<file path="src/rtl/uart_txrx_core.sv">
// Purpose     : 8N1 UART transmitter and receiver with ASCII command pre-decode on received bytes.
// Latency     : TX drives the start bit on the accept edge; RX DONE_o rises N/2+1 clocks into the stop bit.
// Backpressure: STB_o=0 while a frame is on the wire; REQ_i is ignored until STB_o returns to 1.
//
// Ports: CK_i clock, XARST_i sync active-low reset,
//        TX: BYTEs_i/REQ_i in, TXD_o serial out, STB_o ready,
//        RX: RXD_i serial in (pre-synchronized), BYTEs_o last good byte, HEXs_o/CRLF_DET_o/W_DET_o/R_DET_o
//            decode of BYTEs_o, DONE_o one-cycle received pulse.
module uart_txrx_core #(
    parameter int C_F_CK = 135_000_000,
    parameter int C_BAUD = 31_250
) (
    input  logic       CK_i,
    input  logic       XARST_i,
    input  logic [7:0] BYTEs_i,
    input  logic       REQ_i,
    output logic       TXD_o,
    output logic       STB_o,
    input  logic       RXD_i,
    output logic [7:0] BYTEs_o,
    output logic [3:0] HEXs_o,
    output logic       CRLF_DET_o,
    output logic       W_DET_o,
    output logic       R_DET_o,
    output logic       DONE_o
);

    // Clocks per bit, rounded to nearest.
    localparam int N  = (C_F_CK + C_BAUD / 2) / C_BAUD;
    localparam int CW = (N > 2) ? $clog2(N) : 1;
    localparam logic [CW-1:0] BIT_LAST  = CW'(N - 1);
    localparam logic [CW-1:0] HALF_LAST = CW'(N / 2 - 1);
    localparam logic [CW-1:0] CNT_ONE   = CW'(1);

    // ------------------------------------------------------------------
    // Transmitter
    // ------------------------------------------------------------------
    typedef enum logic [1:0] {TX_IDLE, TX_START, TX_DATA, TX_STOP} tx_state_t;

    tx_state_t       tx_state;
    logic [CW-1:0]   tx_cnt;
    logic [2:0]      tx_bit;
    logic [7:0]      tx_sh;

    always_ff @(posedge CK_i) begin
        if (!XARST_i) begin
            tx_state <= TX_IDLE;
            tx_cnt   <= '0;
            tx_bit   <= '0;
            tx_sh    <= '0;
            TXD_o    <= 1'b1;
            STB_o    <= 1'b1;
        end else begin
            case (tx_state)
                TX_IDLE: begin
                    if (REQ_i) begin
                        tx_sh    <= BYTEs_i;
                        tx_cnt   <= '0;
                        tx_bit   <= '0;
                        TXD_o    <= 1'b0;
                        STB_o    <= 1'b0;
                        tx_state <= TX_START;
                    end
                end
                TX_START: begin
                    if (tx_cnt == BIT_LAST) begin
                        // Shift register always presents the next data bit at [0].
                        tx_cnt   <= '0;
                        TXD_o    <= tx_sh[0];
                        tx_sh    <= {1'b0, tx_sh[7:1]};
                        tx_state <= TX_DATA;
                    end else begin
                        tx_cnt <= tx_cnt + CNT_ONE;
                    end
                end
                TX_DATA: begin
                    if (tx_cnt == BIT_LAST) begin
                        tx_cnt <= '0;
                        if (tx_bit == 3'd7) begin
                            TXD_o    <= 1'b1;
                            tx_state <= TX_STOP;
                        end else begin
                            tx_bit <= tx_bit + 3'd1;
                            TXD_o  <= tx_sh[0];
                            tx_sh  <= {1'b0, tx_sh[7:1]};
                        end
                    end else begin
                        tx_cnt <= tx_cnt + CNT_ONE;
                    end
                end
                TX_STOP: begin
                    if (tx_cnt == BIT_LAST) begin
                        tx_cnt   <= '0;
                        STB_o    <= 1'b1;
                        tx_state <= TX_IDLE;
                    end else begin
                        tx_cnt <= tx_cnt + CNT_ONE;
                    end
                end
                default: tx_state <= TX_IDLE;
            endcase
        end
    end

    // ------------------------------------------------------------------
    // Receiver
    // ------------------------------------------------------------------
    typedef enum logic [2:0] {RX_IDLE, RX_START, RX_DATA, RX_STOP, RX_BREAK} rx_state_t;

    rx_state_t       rx_state;
    logic [CW-1:0]   rx_cnt;
    logic [2:0]      rx_bit;
    logic [7:0]      rx_sh;

    logic [3:0]      hex_nxt;
    logic            crlf_nxt;
    logic            w_nxt;
    logic            r_nxt;

    // Decode of the byte assembled in rx_sh; only registered on a good stop bit.
    always_comb begin
        hex_nxt = 4'd0;
        if (rx_sh >= 8'h30 && rx_sh <= 8'h39) begin
            hex_nxt = rx_sh[3:0];
        end else if ((rx_sh >= 8'h41 && rx_sh <= 8'h46) || (rx_sh >= 8'h61 && rx_sh <= 8'h66)) begin
            hex_nxt = rx_sh[3:0] + 4'd9;
        end
        crlf_nxt = (rx_sh == 8'h0D) || (rx_sh == 8'h0A);
        w_nxt    = (rx_sh == 8'h57) || (rx_sh == 8'h77);
        r_nxt    = (rx_sh == 8'h52) || (rx_sh == 8'h72);
    end

    always_ff @(posedge CK_i) begin
        if (!XARST_i) begin
            rx_state   <= RX_IDLE;
            rx_cnt     <= '0;
            rx_bit     <= '0;
            rx_sh      <= '0;
            BYTEs_o    <= '0;
            HEXs_o     <= '0;
            CRLF_DET_o <= 1'b0;
            W_DET_o    <= 1'b0;
            R_DET_o    <= 1'b0;
            DONE_o     <= 1'b0;
        end else begin
            DONE_o <= 1'b0;
            case (rx_state)
                RX_IDLE: begin
                    if (!RXD_i) begin
                        rx_cnt   <= '0;
                        rx_state <= RX_START;
                    end
                end
                RX_START: begin
                    // Re-check the line at mid start bit to reject glitches.
                    if (rx_cnt == HALF_LAST) begin
                        rx_cnt <= '0;
                        rx_bit <= '0;
                        rx_state <= RXD_i ? RX_IDLE : RX_DATA;
                    end else begin
                        rx_cnt <= rx_cnt + CNT_ONE;
                    end
                end
                RX_DATA: begin
                    if (rx_cnt == BIT_LAST) begin
                        rx_cnt <= '0;
                        rx_sh  <= {RXD_i, rx_sh[7:1]};
                        rx_bit <= rx_bit + 3'd1;
                        if (rx_bit == 3'd7) begin
                            rx_state <= RX_STOP;
                        end
                    end else begin
                        rx_cnt <= rx_cnt + CNT_ONE;
                    end
                end
                RX_STOP: begin
                    if (rx_cnt == BIT_LAST) begin
                        rx_cnt <= '0;
                        if (RXD_i) begin
                            BYTEs_o    <= rx_sh;
                            HEXs_o     <= hex_nxt;
                            CRLF_DET_o <= crlf_nxt;
                            W_DET_o    <= w_nxt;
                            R_DET_o    <= r_nxt;
                            DONE_o     <= 1'b1;
                            rx_state   <= RX_IDLE;
                        end else begin
                            rx_state <= RX_BREAK;
                        end
                    end else begin
                        rx_cnt <= rx_cnt + CNT_ONE;
                    end
                end
                RX_BREAK: begin
                    // Framing error: wait for the line to go idle before hunting again.
                    if (RXD_i) begin
                        rx_state <= RX_IDLE;
                    end
                end
                default: rx_state <= RX_IDLE;
            endcase
        end
    end

endmodule

</file>
<file path="config.mk">
export PLATFORM = asap7
export DESIGN_NAME = uart_txrx_core
export DESIGN_NICKNAME = d
export VERILOG_FILES = /design/src/rtl/uart_txrx_core.sv
export SDC_FILE = /design/constraint.sdc
export NUM_CORES = 1
export LEC_CHECK = 0
export BUFFER_PORTS_ARGS = -buffer_cell BUFx2_ASAP7_75t_R
export CAP_MARGIN = 20
export CORE_MARGIN = 2
export CORE_UTILIZATION = 30
export CORNER = BC
export DETAILED_ROUTE_END_ITERATION = 10
export GPL_ROUTABILITY_DRIVEN = 1
export HOLD_SLACK_MARGIN = 8.0
export PLACE_DENSITY = 0.52
export SLEW_MARGIN = 20
export SYNTH_ARGS = -nofsm -noshare
export SYNTH_HDL_FRONTEND = slang
export SYNTH_SLANG_ARGS = --single-unit
</file>
<file path="constraint.sdc">
# times in ps, capacitances in fF
create_clock -name CK_i -period 360 [get_ports CK_i]
set_input_delay 72 -clock CK_i [delete_from_list [all_inputs] [get_ports CK_i]]
set_output_delay 72 -clock CK_i [all_outputs]
set_load 1 [all_outputs]
</file>
<file path="asap7_excerpts/config.mk">
# Some lines of asap7/config.mk
# A value set with ?= is a default, which the design's own settings replace.
export DONT_USE_CELLS          = *x1p*_ASAP7* *xp*_ASAP7*
export DONT_USE_CELLS          += SDF* ICG*
export PLACE_DENSITY ?= 0.60
export MIN_ROUTING_LAYER       ?= M2
export MIN_CLK_ROUTING_LAYER   ?= M4
export MAX_ROUTING_LAYER       ?= M7
</file>
<file path="asap7_excerpts/tech.lef">
# Some lines of asap7/lef/asap7_tech_1x_201209.lef
LAYER M2
  TYPE ROUTING ;
  DIRECTION HORIZONTAL ;
  WIDTH 0.018 ;
  PITCH 0.045 0.036 ;
END M2
LAYER M3
  TYPE ROUTING ;
  DIRECTION VERTICAL ;
  PITCH 0.036 ;
  WIDTH 0.018 ;
END M3
LAYER M4
  TYPE ROUTING ;
  DIRECTION HORIZONTAL ;
  PITCH 0.048 ;
  WIDTH 0.024 ;
END M4
LAYER M5
  TYPE ROUTING ;
  DIRECTION VERTICAL ;
  PITCH 0.048 ;
  WIDTH 0.024 ;
END M5
LAYER M6
  TYPE ROUTING ;
  DIRECTION HORIZONTAL ;
  PITCH 0.064 ;
  WIDTH 0.032 ;
END M6
LAYER M7
  TYPE ROUTING ;
  DIRECTION VERTICAL ;
  PITCH 0.064 ;
  WIDTH 0.032 ;
  TYPE ROUTING ;
  DIRECTION VERTICAL ;
END M7
# Some lines of asap7/lef/asap7sc7p5t_28_R_1x_220121a.lef
SITE asap7sc7p5t
  CLASS CORE ;
  SIZE 0.054 BY 0.270 ;
END asap7sc7p5t
</file>
<file path="asap7_excerpts/setRC.tcl">
# Some lines of asap7/setRC.tcl
# Resistance in kohm and capacitance in fF, per um of wire. Final timing uses extracted values instead.
set_layer_rc -layer M2 -resistance 4.62311E-02 -capacitance 1.84542E-01
set_layer_rc -layer M3 -resistance 3.63251E-02 -capacitance 1.53955E-01
set_layer_rc -layer M4 -resistance 2.03083E-02 -capacitance 1.89434E-01
set_layer_rc -layer M5 -resistance 1.93005E-02 -capacitance 1.71593E-01
set_layer_rc -layer M6 -resistance 1.18619E-02 -capacitance 1.76146E-01
set_layer_rc -layer M7 -resistance 1.25311E-02 -capacitance 1.47030E-01
set_wire_rc -signal -resistance 3.23151E-02 -capacitance 1.73323E-01
set_wire_rc -clock -resistance 5.13971E-02 -capacitance 1.44549E-01
</file>
<file path="asap7_excerpts/cells.lib">
/* Parts of the Liberty data used for synthesis and timing (excerpt, values as in the source).
   Cells: for some kinds of gate, the type with the most total area after synthesis of run 1. Some
   cells of the worst setup path after synthesis of run 1 are included. Delay tables are given for
   some arcs of that path, cut to the rows and columns near its slews and loads. Units and nominal
   conditions, the same in each file, are given once. Other cells, attributes and tables are
   omitted. */
/* asap7/lib/NLDM/asap7sc7p5t_INVBUF_RVT_FF_nldm_220122.lib.gz */
library (asap7sc7p5t_INVBUF_RVT_FF_nldm_211120) {
  delay_model : table_lookup;
  capacitive_load_unit (1,ff);
  leakage_power_unit : "1pW";
  time_unit : "1ps";
  voltage_unit : "1V";
  input_threshold_pct_fall : 50;
  input_threshold_pct_rise : 50;
  nom_temperature : 0;
  nom_voltage : 0.77;
  output_threshold_pct_fall : 50;
  output_threshold_pct_rise : 50;
  slew_lower_threshold_pct_fall : 10;
  slew_lower_threshold_pct_rise : 10;
  slew_upper_threshold_pct_fall : 90;
  slew_upper_threshold_pct_rise : 90;
  operating_conditions (PVT_0P77V_0C) {
    process : 1;
    temperature : 0;
    voltage : 0.77;
  }
  lu_table_template (delay_template_7x7_x1) {
    variable_1 : input_net_transition;
    variable_2 : total_output_net_capacitance;
  }
  cell (BUFx6f_ASAP7_75t_R) {
    area : 0.1458;
    pin (Y) {
      direction : output;
      function : "A";
      timing () {
        related_pin : "A";
        timing_sense : positive_unate;
        timing_type : combinational;
        cell_fall (delay_template_7x7_x1) {
          index_1 ("10, 20, 40");
          index_2 ("2.88, 5.76, 11.52, 23.04");
          values ( \
            "13.3651, 14.9841, 17.745, 22.5971", \
            "16.4406, 18.0847, 20.795, 25.6444", \
            "20.8547, 22.59, 25.426, 30.38" \
          );
        }
      }
    }
    pin (A) {
      direction : input;
      capacitance : 1.33316;
      rise_capacitance : 1.33316;
      fall_capacitance : 1.32962;
    }
  }
  cell (INVx1_ASAP7_75t_R) {
    area : 0.04374;
    leakage_power () {
      value : 32.6162;
    }
    pin (Y) {
      direction : output;
      function : "!A";
    }
    pin (A) {
      direction : input;
      capacitance : 0.683716;
      rise_capacitance : 0.683678;
      fall_capacitance : 0.683716;
    }
  }
}
/* asap7/lib/NLDM/asap7sc7p5t_OA_RVT_FF_nldm_211120.lib.gz */
library (asap7sc7p5t_OA_RVT_FF_nldm_211120) {
  lu_table_template (delay_template_7x7_x1) {
    variable_1 : input_net_transition;
    variable_2 : total_output_net_capacitance;
  }
  cell (OA211x2_ASAP7_75t_R) {
    area : 0.11664;
    leakage_power () {
      value : 109.87;
    }
    pin (Y) {
      direction : output;
      function : "(A1 * B * C) + (A2 * B * C)";
      timing () {
        related_pin : "A2";
        timing_sense : positive_unate;
        timing_type : combinational;
        cell_rise (delay_template_7x7_x1) {
          index_1 ("20, 40, 80");
          index_2 ("1.44, 2.88, 5.76");
          values ( \
            "22.9453, 25.7867, 30.5321", \
            "27.1119, 30.025, 34.8583", \
            "32.6219, 35.5712, 40.3539" \
          );
        }
      }
    }
    pin (A1) {
      direction : input;
      capacitance : 0.541166;
      rise_capacitance : 0.536639;
      fall_capacitance : 0.541166;
    }
    pin (A2) {
      direction : input;
      capacitance : 0.570419;
      rise_capacitance : 0.570067;
      fall_capacitance : 0.570419;
    }
    pin (B) {
      direction : input;
      capacitance : 0.437017;
      rise_capacitance : 0.437017;
      fall_capacitance : 0.430291;
    }
    pin (C) {
      direction : input;
      capacitance : 0.447261;
      rise_capacitance : 0.447261;
      fall_capacitance : 0.439142;
    }
  }
  cell (OA21x2_ASAP7_75t_R) {
    area : 0.10206;
    pin (Y) {
      direction : output;
      function : "(A1 * B) + (A2 * B)";
      timing () {
        related_pin : "A1";
        timing_sense : positive_unate;
        timing_type : combinational;
        cell_fall (delay_template_7x7_x1) {
          index_1 ("10, 20, 40, 80");
          index_2 ("2.88, 5.76");
          values ( \
            "20.5361, 24.6566", \
            "22.7275, 26.8179", \
            "26.284, 30.5035", \
            "31.7012, 36.047" \
          );
        }
      }
    }
    pin (A1) {
      direction : input;
      capacitance : 0.618357;
      rise_capacitance : 0.61012;
      fall_capacitance : 0.618357;
    }
    pin (A2) {
      direction : input;
      capacitance : 0.64849;
      rise_capacitance : 0.64849;
      fall_capacitance : 0.648421;
    }
    pin (B) {
      direction : input;
      capacitance : 0.636321;
      rise_capacitance : 0.636321;
      fall_capacitance : 0.629252;
    }
  }
}
/* asap7/lib/NLDM/asap7sc7p5t_SIMPLE_RVT_FF_nldm_211120.lib.gz */
library (asap7sc7p5t_SIMPLE_RVT_FF_nldm_250407) {
  lu_table_template (delay_template_7x7) {
    variable_1 : input_net_transition;
    variable_2 : total_output_net_capacitance;
  }
  cell (NAND2x1_ASAP7_75t_R) {
    area : 0.08748;
    cell_leakage_power : 73.0228;
    leakage_power () {
      value : 73.0228;
    }
    pin (Y) {
      direction : output;
      function : "(!A) + (!B)";
    }
    pin (A) {
      direction : input;
      capacitance : 1.07898;
      rise_capacitance : 1.07898;
      fall_capacitance : 1.04531;
    }
    pin (B) {
      direction : input;
      capacitance : 1.08055;
      rise_capacitance : 1.07894;
      fall_capacitance : 1.08055;
    }
  }
  cell (NOR2x1_ASAP7_75t_R) {
    area : 0.08748;
    pin (Y) {
      direction : output;
      function : "(!A * !B)";
      timing () {
        related_pin : "A";
        timing_sense : negative_unate;
        timing_type : combinational;
        cell_rise (delay_template_7x7) {
          index_1 ("5, 10, 20");
          index_2 ("2.88, 5.76");
          values ( \
            "12.5136, 19.903", \
            "13.8263, 21.2394", \
            "16.2116, 23.694" \
          );
        }
      }
    }
    pin (A) {
      direction : input;
      capacitance : 1.08944;
      rise_capacitance : 1.05275;
      fall_capacitance : 1.08944;
    }
    pin (B) {
      direction : input;
      capacitance : 1.10419;
      rise_capacitance : 1.10419;
      fall_capacitance : 1.10223;
    }
  }
  cell (OR3x1_ASAP7_75t_R) {
    area : 0.08748;
    cell_leakage_power : 72.8067;
    leakage_power () {
      value : 72.8067;
    }
    pin (Y) {
      direction : output;
      function : "(A) + (B) + (C)";
    }
    pin (A) {
      direction : input;
      capacitance : 0.653695;
      rise_capacitance : 0.653695;
      fall_capacitance : 0.652467;
    }
    pin (B) {
      direction : input;
      capacitance : 0.613187;
      rise_capacitance : 0.60146;
      fall_capacitance : 0.613187;
    }
    pin (C) {
      direction : input;
      capacitance : 0.646268;
      rise_capacitance : 0.633163;
      fall_capacitance : 0.646268;
    }
  }
  cell (OR4x2_ASAP7_75t_R) {
    area : 0.11664;
    pin (Y) {
      direction : output;
      function : "(A) + (B) + (C) + (D)";
      timing () {
        related_pin : "D";
        timing_sense : positive_unate;
        timing_type : combinational;
        cell_fall (delay_template_7x7) {
          index_1 ("10, 20, 40");
          index_2 ("2.88, 5.76");
          values ( \
            "35.6892, 40.9294", \
            "37.1541, 42.398", \
            "39.7872, 45.0362" \
          );
        }
      }
    }
    pin (A) {
      direction : input;
      capacitance : 0.656953;
      rise_capacitance : 0.656953;
      fall_capacitance : 0.655805;
    }
    pin (B) {
      direction : input;
      capacitance : 0.61397;
      rise_capacitance : 0.602273;
      fall_capacitance : 0.61397;
    }
    pin (C) {
      direction : input;
      capacitance : 0.611683;
      rise_capacitance : 0.599487;
      fall_capacitance : 0.611683;
    }
    pin (D) {
      direction : input;
      capacitance : 0.629715;
      rise_capacitance : 0.616013;
      fall_capacitance : 0.629715;
    }
  }
}
/* asap7/lib/NLDM/asap7sc7p5t_SEQ_RVT_FF_nldm_220123.lib */
library (asap7sc7p5t_SEQ_RVT_FF_nldm_220123) {
  lu_table_template (delay_template_7x7) {
    variable_1 : input_net_transition;
    variable_2 : total_output_net_capacitance;
  }
  cell (DFFHQNx1_ASAP7_75t_R) {
    area : 0.2916;
    leakage_power () {
      value : 150.698;
    }
    pin (QN) {
      direction : output;
      function : "IQN";
      timing () {
        related_pin : "CLK";
        timing_sense : non_unate;
        timing_type : rising_edge;
        cell_fall (delay_template_7x7) {
          index_1 ("5, 10");
          index_2 ("1.44, 2.88, 5.76");
          values ( \
            "35.789, 41.5655, 50.4255", \
            "37.3171, 43.095, 51.954" \
          );
        }
      }
    }
    pin (CLK) {
      direction : input;
      capacitance : 0.52201;
      rise_capacitance : 0.517449;
      fall_capacitance : 0.52201;
    }
    pin (D) {
      direction : input;
      capacitance : 0.62135;
      rise_capacitance : 0.62135;
      fall_capacitance : 0.619256;
    }
    ff (IQN,IQNN) {
      clocked_on : "CLK";
      next_state : "!D";
    }
  }
}
</file>
Word level (Yosys, flattened, before mapping) --
Index checks and enable logic that the tools add are counted.
Storage, ports and cells: RAM bits 0, input bits 12, memories 0, bits in latches 0, memory bits (read-only) 0, register bits after elaboration 71
Operators by class: div/mod/pow operators 0, multiply operators 0, equal/unequal tests 30, multiplexer cells 44, reduce and logical (&&, ||, !) cells 27, shift operators 0, add/sub/neg operators 5, bitwise logic cells 0, $lt $le $gt $ge 6
Operator list (count):
- 13-bit 2-to-1 mux | 5
- 13-bit case mux with 3 select lines | 1
- 3-bit 2-to-1 mux | 12
- 8-bit by 7-bit equality test with 1-bit output, second input constant | 4
- 8-bit 2-to-1 mux | 4
- 13-bit by 1-bit adder with 13-bit output, second input constant | 2
- 13-bit equality test, second input constant | 2
- 13-bit case mux with 2 select lines | 1
- 2-bit != test, second input constant | 12
- 8-bit case mux with 3 select lines | 1
- 8-bit by 4-bit equality test with 1-bit output, second input constant | 2
- 8-bit by 7-bit >= comparator with 1-bit output, second input constant | 2
- 8-bit by 7-bit <= comparator with 1-bit output, second input constant | 2
- 3-bit case mux with 5 select lines | 1
- 13-bit by 12-bit equality test with 1-bit output, second input constant | 1
- 2-bit 2-to-1 mux | 6
- 3-bit case mux with 2 select lines | 2
- 3-bit AND reduction | 4
- 5-bit AND reduction | 2
- 3-bit equality test, second input constant | 3
- 8-bit by 6-bit >= comparator with 1-bit output, second input constant | 1
- 8-bit by 6-bit <= comparator with 1-bit output, second input constant | 1
- 4-bit 2-to-1 mux | 2
- 2-bit case mux with 4 select lines | 1
- 20 further kinds | 38

Logic depth before layout (Yosys ltp) --
Gate-level depths: netlist of run 1.
depth after elaboration 5, mapped depth 8

Least setup slack after synthesis of run 1 --
OpenSTA, ideal clock, no wires.
path type reg2reg, from register tx_cnt[0], to register tx_sh[0], slack 133.6 ps, path buffers 1, stages on the path, launching flop included 7, arrival time 211.2 ps, library setup time 15.2 ps, path through DFFHQNx1 > OR4x2 > OR4x2 > OA21x2 > BUFx6f > NOR2x1 > OA211x2
On the way: cells in the longest elaborated chain, start to end 3, elaborated cells on any way between the ends 4, classes of those cells eq/ne: 3; reduce/logical: 1
Ends and longest elaborated chain:
- start, declared | line 41 | logic [CW-1:0] tx_cnt;
- start signal, assigned | line 73 | tx_cnt <= tx_cnt + CNT_ONE;
- start signal, assigned | line 88 | tx_cnt <= tx_cnt + CNT_ONE;
- start signal, assigned | line 97 | tx_cnt <= tx_cnt + CNT_ONE;
- 13-bit equality test * | line 66, 77
- 2-bit != test (no source line)
- 5-bit AND reduction (no source line) *
- end signal, assigned | line 57 | tx_sh <= BYTEs_i;
- end signal, assigned | line 70 | tx_sh <= {1'b0, tx_sh[7:1]};
- end signal, assigned | line 85 | tx_sh <= {1'b0, tx_sh[7:1]};
- end, declared | line 43 | logic [7:0] tx_sh;
Mark *: on every way between the ends. The rest lies on a longest branch, timed or not. A chain may end at the register's enable or synchronous reset.

Final worst setup path of run 1 --
from register rx_cnt[2], to register HEXs_o[3]
On the way: cells in the longest elaborated chain, start to end 2
Ends and longest elaborated chain:
- start, declared | line 111 | logic [CW-1:0] rx_cnt;
- start signal, assigned | line 161 | rx_cnt <= rx_cnt + CNT_ONE;
- start signal, assigned | line 173 | rx_cnt <= rx_cnt + CNT_ONE;
- start signal, assigned | line 191 | rx_cnt <= rx_cnt + CNT_ONE;
- 13-bit equality test | line 177 | if (rx_cnt == BIT_LAST) begin
- 3-bit AND reduction (no source line)
- end signal, assigned | line 181 | HEXs_o <= hex_nxt;
- end, declared | line 21 | output logic [3:0] HEXs_o,
No other way between the ends.

Cells and area after synthesis of run 1, for the excerpt's cell types --
Instances and area:
- DFFHQNx1 | count 71, total area 20.704 um^2
- OA211x2 | count 34, total area 3.966 um^2
- NAND2x1 | count 35, total area 3.062 um^2
- INVx1 | count 58, total area 2.537 um^2
- OR3x1 | count 29, total area 2.537 um^2
- OA21x2 | count 24, total area 2.449 um^2
- NOR2x1 | count 10, total area 0.875 um^2
- OR4x2 | count 2, total area 0.233 um^2
- BUFx6f | count 1, total area 0.146 um^2
- other types (22) | count 166, total area 16.927 um^2
- all cells | count 430, total area 53.436 um^2

Worst setup path after synthesis of run 1, arc by arc --
OpenSTA, ideal clock, no wires.
Launch: path type reg2reg, launch clock arrival 0.0 ps
Arcs:
- DFFHQNx1 | pins CLK to QN, transitions rise to fall, input slew 0.0 ps, load capacitance 3.55 fF, cell delay 42.1 ps, output arrival 42.1 ps
- OR4x2 | pins A to Y, transitions fall to fall, input slew 27.9 ps, load capacitance 5.20 fF, cell delay 41.3 ps, output arrival 83.3 ps
- OR4x2 | pins D to Y, transitions fall to fall, input slew 22.0 ps, load capacitance 5.15 fF, cell delay 41.5 ps, output arrival 124.9 ps
- OA21x2 | pins A1 to Y, transitions fall to fall, input slew 21.8 ps, load capacitance 5.24 fF, cell delay 26.4 ps, output arrival 151.3 ps
- BUFx6f | pins A to Y, transitions fall to fall, input slew 17.5 ps, load capacitance 6.32 fF, cell delay 17.6 ps, output arrival 168.9 ps
- NOR2x1 | pins A to Y, transitions fall to rise, input slew 9.0 ps, load capacitance 4.61 fF, cell delay 18.0 ps, output arrival 186.9 ps
- OA211x2 | pins A2 to Y, transitions rise to rise, input slew 34.3 ps, load capacitance 0.62 fF, cell delay 24.3 ps, output arrival 211.2 ps
At the end point: arrival time 211.2 ps, required time 344.8 ps, slack 133.6 ps

==> reports/results.txt, run 1 <==
top cell type's share of synthesized area = 38.7%
crit end category = flip-flop
flops & latches, synth = 71
Post-synth top cells = 71 x DFFHQNx1, 58 x INVx1, 35 x NAND2x1
wire per inst = 1.75 um
First-pass DRT Iterations = 3
gr ovfl total = 0
dpl hpwl = 691 um
critical path arrival = 309 ps
CTS tree = done
Final ANT Viol Nets = 0
# setup viols final = 0
CTS max path bufs = 2
Fin. Hold Viols = 0
Remaining DRCs = 0
diode count = 0
Syn. warnings = 1
PwrDens = 11500 nW/um2
CP Cell Sequence = OR4x1 > OR3x1 > OR3x1 > AO221x1 > OA211x2
Resize count post-CTS = 0
crit-path max cell delay = 68 ps
Final Critical Period = 263 ps
Net Count, Synth = 442
static leakage = 36.3 nW
Worst-path clk slew = 18 ps
Setup Buffers After CTS = 0
Max FO, Critical Path = 21
Reg2Reg Setup Slack = 97 ps
Pins Over Slew Limit = 0
Period Utilization, post-route = 72.9%
Die Area = 301 um2
Seq/Total Area, Yosys = 38.7%
root buf cell = BUFx4
WP data required = 406 ps
CP startpoint kind = flip-flop
nets = 460
initial DRC count = 100
count leader, synth = DFFHQNx1
worst hold path class = flip-flop to flip-flop
first-pass GRT wire length = 1.55 mm
worst setup path class = flip-flop to flip-flop
CTS Buf Count = 9
Max Cap Viol = 0
Die Span Y = 17.3 um
worst setup margin = 97.5 ps
Clk Latency, worst-skew pair = 48 ps
I/O Buffers = 29
Starting Density = 31.0%
drt total wl = 962 um
hold_buf cts = 0
Post-Syn Area = 53.4 um2
Cell variety after synth = 31
synth top area cells = DFFHQNx1 39%, OA211x2 7.4%, NAND2x1 5.7%
ys async rst share = 0%
Die X = 17.3 um
most frequent CP cell = OR3x1
syn_area_per_cell = 0.124 um2
setup TNS = 0 ps
Tot GR Track Use = 3.92%
worst slew pin tran = 120 ps
leading area contributor after synthesis = DFFHQNx1
outcome = finished, final reports clean
area delta synth->final = 8.98%
gpl congestion = 0.536
row count = 48
Syn Inst Count = 430
pre-CTS WS = 96.4 ps
top_reg_cell synth = DFFHQNx1
proportion of layout cells with a drive suffix above 1 = 34.4%
# clock sinks = 71
largest net degree at the start of global routing = 39
vias per cell = 6.62
core area = 172 um2
CTS H-tree lvls = 3
RSZ-0062 raised after global routing = no
Ports = 30
via count = 3634
worst vdd ir = 2.06 mV
f_max = 3810 MHz
CP max stage cell = OR3x1
worst-case clock skew = 2.95 ps
Max-slew headroom = 62.6%
vias in the first global route = 3278
## placed cells by master (no fill, tap or decap)
master	count
OR4x1	15
OAI21x1	9
AOI211x1	2
BUFx4	9
OA221x2	1
OR3x1	29
OA22x2	1
BUFx4f	3
OR4x2	2
INVx1	58
NAND2x1	35
XNOR2x2	4
OA31x2	2
OR5x1	3
AND3x1	20
AND2x2	24
OA21x2	24
AND4x1	9
OR2x2	13
AOI21x1	5
DFFHQNx1	71
AO221x1	3
OA33x2	1
INVx6	1
NOR2x1	10
OA211x2	34
AO21x1	19
INVx3	3
BUFx2	29
XOR2x2	4
AO22x1	1
AND5x1	6
BUFx3	1
NOR3x1	2
## metrics by stage
step,cells,hold slack (ps),power [mW],area (um2),utilization (%)
floorplan,430,39.0,0.473,53.4,-
global placement,533,40.6,0.481,56.6,32.9
detailed placement,533,40.8,0.482,56.6,32.9
CTS,549,41.6,0.678,58.2,33.8
global route,549,42.5,0.694,58.2,33.8
finish,549,41.2,0.672,58.2,33.8
## metal layers
metal  vias to the layer above  global-route usage (%)  routed length (um)
M7                           -                       0                   0
M6                           0                       0                   0
M5                           0                    1.55                  30
M4                          41                    1.45                  57
M3                         125                    7.27                 445
M2                        1937                    8.93                 428
M1                        1531                       -                   -
## critical path: cells and delay by family (launching register included)
kind,cells,cell delay [ps]
compound gates,2,62
flops,1,46
simple gates,3,144
## cells by family (layout without fill, tap and decap cells)
group | after synthesis | count (layout) | share of synthesized area, %
simple gates | 168 | 168 | 29.0
compound gates | 102 | 102 | 21.7
buf+inv | 81 | 104 | 8.13
flops | 71 | 71 | 38.7
xor+xnor | 8 | 8 | 2.40
## sequential cells by signal (all words and copies together), names as in the netlist
name	flops
rx_bit	3
rx_state	3
STB_o	1
TXD_o	1
tx_state	2
rx_sh	8
W_DET_o	1
BYTEs_o	8
rx_cnt	13
tx_bit	3
R_DET_o	1
tx_sh	8
CRLF_DET_o	1
DONE_o	1
HEXs_o	4
tx_cnt	13
## cell type report
class | instances | area (um2)
clock inverters | 4 | 0.335
fillers | 827 | 114
inverters | 58 | 2.54
well taps | 96 | 2.80
flip-flops and latches | 71 | 20.7
multi-input cells | 278 | 28.4
clock buffers | 12 | 1.27
repair buffers | 30 | 2.20
## where the power goes
| part | leakage (nW) | total (mW) | internal [mW] | switching (mW) |
|---|---|---|---|---|
| registers | 11.6 | 0.336 | 0.321 | 0.0152 |
| logic | 23.5 | 0.134 | 0.0645 | 0.0697 |
| clock network | 1.19 | 0.202 | 0.0865 | 0.115 |
| total | 36.3 | 0.672 | 0.472 | 0.200 |
## worst paths after layout
kind,startpoint,endpoint,depth (start not counted)
worst max register to register,rx_cnt[2],HEXs_o[3],5
worst min register to register,tx_bit[2],tx_bit[2],1
worst max-delay path,rx_cnt[2],HEXs_o[3],5
worst min-delay path,tx_bit[2],tx_bit[2],1
No activity file was read; power rests on OpenSTA's default activity.
==> run 2: changes to the inputs <==
- PLACE_DENSITY: 0.52 -> 0.53
- clock period: 360 -> 224 ps (I/O delays scaled with it)
==> run 2 against run 1 <==
Compared with the run above: flip-flop and latch count unchanged; count of clock-buffer cells in the layout increased by 3; combinational power increased by 80%; via count increased by 3.5%; clock skew increased by 0.34 ps; total power increased by 70%; maximum frequency increased by 21%; clock power increased by 83%; global-route usage increased by 0.38 points; highest routed layer unchanged.
==> reports/results.txt, run 2 (synthesized netlist as in run 1, its figures left out) <==
outcome = finished, final reports clean
Hold Crit Depth = 3 (+2)
Remaining DRCs = 0 (unchanged)
Worst-path clk slew = 17 ps (about the same)
reg2reg start = rx_cnt[2]
CTS tree = done
Max Cap Viol = 0 (unchanged)
setup TNS = 0 ps (unchanged)
diode count = 0 (unchanged)
hold_sp = BYTEs_i[7]
largest registers = rx_cnt (13), tx_cnt (13)
static leakage = 40.1 nW (+11%)
CP startpoint kind = flip-flop
WL M3 = 490 um (+10%)
Clk Latency, worst-skew pair = 48 ps (about the same)
Starting Density = 31.0% (unchanged)
Period Utilization, post-route = 96.9% (+24 points)
Filler Cells Inserted = 846 (+2.3%)
Die Span Y = 17.3 um (unchanged)
first-pass GRT wire length = 1.70 mm (+9.9%)
vias per cell = 6.58 (-0.64%)
Final Critical Period = 217 ps (-45.3 ps)
# clock sinks = 71 (unchanged)
f_max = 4600 MHz (+21%)
row count = 48 (unchanged)
hold_buf cts = 0 (unchanged)
# setup viols final = 0 (unchanged)
Tot GR Track Use = 4.31% (+0.38 points)
wire per inst = 1.80 um (+2.7%)
Max-slew headroom = 79.3% (+17 points)
top library cells by usage in the layout, fill and taps aside = 71 x DFFHQNx1, 58 x INVx1, 35 x NAND2x1
PwrDens = 18800 nW/um2 (+63%)
Fin. Hold Viols = 0 (unchanged)
Hold Path End = tx_sh[7]
largest net degree at the start of global routing = 34 (-13%)
initial DRC count = 102 (+2.0%)
CTS max path bufs = 2 (unchanged)
commonest non-fill, non-tap cell in the layout = DFFHQNx1
Resize count post-CTS = 0 (unchanged)
worst vdd ir = 4.44 mV (+120%)
Reg2Reg Setup Slack = 7 ps (-91 ps)
worst-case clock skew = 3.28 ps (+0.339 ps)
Worst R2R Path Depth = 6 (+1)
Setup Buffers After CTS = 0 (unchanged)
CTS Buf Count = 9 (unchanged)
core area = 172 um2 (unchanged)
proportion of layout cells with a drive suffix above 1 = 37.8% (+3.4 points)
FF-to-FF End = rx_cnt[5]
M4 WL = 71 um (+25%)
Die Area = 301 um2 (unchanged)
Max FO, Critical Path = 13 (-38%)
worst setup path class = flip-flop to flip-flop
RSZ-0062 raised after global routing = no
worst slew pin tran = 66.3 ps (-53.5 ps)
Pins Over Slew Limit = 0 (unchanged)
WP data required = 271 ps (-135 ps)
Final ANT Viol Nets = 0 (unchanged)
area delta synth->final = 13.6%
drt total wl = 1.03 mm (+7.0%)
root buf cell = BUFx4
Routed M2 length = 444 um (+3.7%)
Ports = 30 (unchanged)
worst hold path class = input port to flip-flop
CTS H-tree lvls = 3 (unchanged)
First-pass DRT Iterations = 4 (+1)
critical path arrival = 265 ps (-44 ps)
dpl hpwl = 746 um (+8.0%)
final core occ = 35.3% (+1.4 points)
crit end category = flip-flop
vias in the first global route = 3590 (+9.5%)
gpl congestion = 0.533 (-0.62%)
Die X = 17.3 um (unchanged)
gr ovfl total = 0 (unchanged)
crit path from = rx_cnt[2]
nets = 483 (+5.0%)
I/O Buffers = 29 (unchanged)
via count = 3762 (+3.5%)
run 2: layout make-up:
class | count | area [um2] | area share, %
multi-input combinational | 278 | 28.4 | 46.9
sequential | 71 | 20.7 | 34.1
clock buffer | 15 | 1.81 | 2.98
timing repair buffer | 53 | 4.33 | 7.13
tap | 96 | 2.80 | 4.61
clock inverter | 1 | 0.0729 | 0.120
inverter | 58 | 2.54 | 4.18
run 2: power breakdown:
part	leakage, nW	switching, mW	internal [mW]
registers	11.6	0.0164	0.516
logic	27.0	0.125	0.116
clock network	1.49	0.174	0.195
total	40.1	0.316	0.827
run 2: worst max path at each step:
stage	to	cells after the start
after floorplan	tx_sh[0]	6
after global placement	BYTEs_o[2]	6
after detailed placement	BYTEs_o[1]	6
after CTS	rx_cnt[11]	6
after global routing	BYTEs_o[1]	6
final	rx_cnt[5]	6
run 2: layer usage:
metal	vias up	global-route usage (%)	share of wire (%)
M7	-	0	0
M3	134	8.24	48
M6	0	0	0
M1	1577	-	-
M5	0	1.20	2.1
M2	2028	9.53	43
M4	23	2.03	6.9
run 2: critical path: stages, from the launching register on:
cell and delay [ps]:
DFFHQNx1 45, OR4x1 34, OR3x1 35, BUFx3 22, OA21x2 23, OA31x2 30
AND2x2 23
run 2: metrics by stage:
stage | hold slack (ps) | instance area [um2] | cells | total power, mW | setup slack (ps)
floorplan | 39.0 | 53.5 | 430 | 0.761 | 0.826
global placement | 40.4 | 58.8 | 556 | 0.790 | 7.02
detailed placement | 40.2 | 58.8 | 556 | 0.792 | 4.09
CTS | 16.6 | 60.7 | 572 | 1.15 | 6.19
global route | 16.1 | 60.7 | 572 | 1.18 | 1.19
finish | 19.4 | 60.7 | 572 | 1.14 | 6.83
==> run 3: changes to the inputs <==
- BUFFER_PORTS_ARGS: -buffer_cell BUFx2_ASAP7_75t_R -> -buffer_cell BUFx4_ASAP7_75t_R
- clock period: 224 -> 195 ps (I/O delays scaled with it)
==> run 3 against run 2 <==
Compared with the run above: the run now ends with negative setup slack unresolved; largest power group unchanged; global-route usage is essentially flat; first-iteration DRC count shrank 11%; maximum frequency grew 10%.
==> reports/results.txt, run 3 (synthesized netlist as in run 1, its figures left out) <==
outcome = finished with violations
failing checks = negative setup slack
worst setup margin = -2.14 ps (-8.97 ps)
worst hold path class = input port to flip-flop
Final Critical Period = 197 ps (-20.0 ps)
Pins Over Slew Limit = 0 (unchanged)
Max FO, Critical Path = 7 (-6)
Period Utilization, post-route = 101% (+4.1 points)
largest registers = rx_cnt (13), tx_cnt (13)
row count = 48 (unchanged)
non-filler cells, final = 618 (+8.0%)
crit end category = flip-flop
Multi-input gate area = 29.0 um2 (+2.1%)
Die Area = 301 um2 (unchanged)
Ports = 30 (unchanged)
Final ANT Viol Nets = 0 (unchanged)
worst slew pin tran = 62.5 ps (-3.77 ps)
Tot GR Track Use = 4.29% (-0.021 points)
static leakage = 48.9 nW (+22%)
drt total wl = 1.06 mm (+3.4%)
CTS tree = done
placed cell count = 589 (+5.9%)
worst hold margin = 19.5 ps (+0.120 ps)
gr ovfl total = 0 (unchanged)
hold_buf cts = 0 (unchanged)
largest net degree at the start of global routing = 29 (-15%)
Die X = 17.3 um (unchanged)
commonest non-fill, non-tap cell in the layout = DFFHQNx1
worst setup path class = flip-flop to flip-flop
clock power share = 34.4% (+2.1 points)
vias per cell = 6.49 (-1.4%)
CTS max path bufs = 2 (unchanged)
Combinational Power Share = 23.1% (+2.0 points)
Filler Cells Inserted = 881 (+4.1%)
Total Power = 1.43 mW (+25%)
critical path arrival = 238 ps (-27 ps)
Fin. Hold Viols = 0 (unchanged)
CTS Buf Count = 9 (unchanged)
CP startpoint kind = flip-flop
Hold Crit Depth = 3 (unchanged)
I/O Buffers = 29 (unchanged)
via count = 4008 (+6.5%)
wire per inst = 1.72 um (-4.3%)
Starting Density = 31.0% (unchanged)
RSZ-0062 raised after global routing = yes
Max-slew headroom = 80.5% (+1.2 points)
nets = 529 (+9.5%)
FF-to-FF End = rx_sh[5]
initial DRC count = 91 (-11%)
# clock sinks = 71 (unchanged)
Worst-path clk slew = 17 ps (about the same)
reg2reg start = rx_cnt[2]
area delta synth->final = 25.0%
WP data required = 235 ps (-36 ps)
diode count = 0 (unchanged)
CTS H-tree lvls = 3 (unchanged)
vias in the first global route = 3746 (+4.3%)
First-pass DRT Iterations = 4 (unchanged)
# setup viols final = 7 (+7)
proportion of layout cells with a drive suffix above 1 = 44.1% (+6.2 points)
f_max = 5070 MHz (+10%)
gpl congestion = 0.544 (+2.0%)
Worst R2R Path Depth = 7 (+1)
share of power burned in registers = 42.5% (-4.0 points)
dpl hpwl = 763 um (+2.2%)
Power Internal = 1.04 mW (+26%)
register area = 20.7 um2 (unchanged)
worst vdd ir = 5.48 mV (+23%)
top library cells by usage in the layout, fill and taps aside = 71 x DFFHQNx1, 57 x INVx1, 57 x BUFx3
first-pass GRT wire length = 1.70 mm (unchanged)
Reg2Reg Setup Slack = -2 ps (-9 ps)
PwrDens = 21500 nW/um2 (+14%)
final core occ = 38.8% (+3.5 points)
Hold Path End = tx_sh[7]
core area = 172 um2 (unchanged)
worst-case clock skew = 2.95 ps (-0.331 ps)
Clk Latency, worst-skew pair = 48 ps (about the same)
Max Cap Viol = 0 (unchanged)
root buf cell = BUFx4
Die Span Y = 17.3 um (unchanged)
sw power = 391 uW (+24%)
Sw Share = 27.3% (-0.35 points)
hold_sp = BYTEs_i[7]
Remaining DRCs = 0 (unchanged)
[run 3: worst max-delay path: stages (launching register included)]
cell and delay [ps]:
DFFHQNx1 40, OR4x1 32, OR3x1 26, BUFx6f 17, OR3x1 26, BUFx3 21
NAND2x1 8, OA211x2 20
[run 3: area by class of cell]
| type | count | share of cell area, % |
|---|---|---|
| clock buffer | 14 | 3.08 |
| clock inverter | 2 | 0.262 |
| inverter | 58 | 3.82 |
| multi-input combinational | 280 | 43.5 |
| sequential | 71 | 31.0 |
| tap | 96 | 4.19 |
| timing repair buffer | 97 | 14.2 |
[run 3: stage by stage]
stage / TNS, ps / instance area (um2) / worst slack, ps
finish: -7.89 / 66.8 / -2.14
global route: -58.3 / 66.8 / -6.68
CTS: -0.470 / 65.8 / -0.338
detailed placement: -181 / 63.1 / -6.70
global placement: -132 / 63.1 / -5.67
floorplan: -416 / 54.1 / -26.2
[run 3: worst max-delay path by stage]
stage	from	endpoint	slack, ps
after global routing	rx_cnt[1]	rx_sh[5]	-7
after floorplan	tx_cnt[0]	tx_sh[0]	-26
after CTS	rx_cnt[0]	rx_sh[0]	-0.3
after global placement	rx_cnt[5]	rx_sh[4]	-6
final	rx_cnt[2]	rx_sh[5]	-2
after detailed placement	rx_cnt[3]	rx_sh[0]	-7
[run 3: routing by layer]
| metal | global-route usage (%) | vias up | wire, um |
|---|---|---|---|
| M1 | - | 1673 | - |
| M2 | 9.60 | 2189 | 463 |
| M3 | 8.12 | 111 | 510 |
| M4 | 1.44 | 35 | 52 |
| M5 | 1.76 | 0 | 37 |
| M6 | 0 | 0 | 0 |
| M7 | 0 | - | 0 |
[run 3: power by group through the flow]
stage	clock network, mW	logic [mW]	registers, mW
2_1_floorplan	0	0.252	0.628
3_3_place_gp	0	0.318	0.631
3_5_place_dp	0	0.319	0.630
4_1_cts	0.501	0.322	0.609
5_1_grt	0.518	0.347	0.611
6_report	0.493	0.332	0.609
[run 3: timing repair]
action,in CTS,in global routing
cloned,0,4
pin swaps,0,14
resized for setup,1,6
setup endpoints to repair,33,35
setup buffers,5,4
endpoints found under the hold margin,0,0
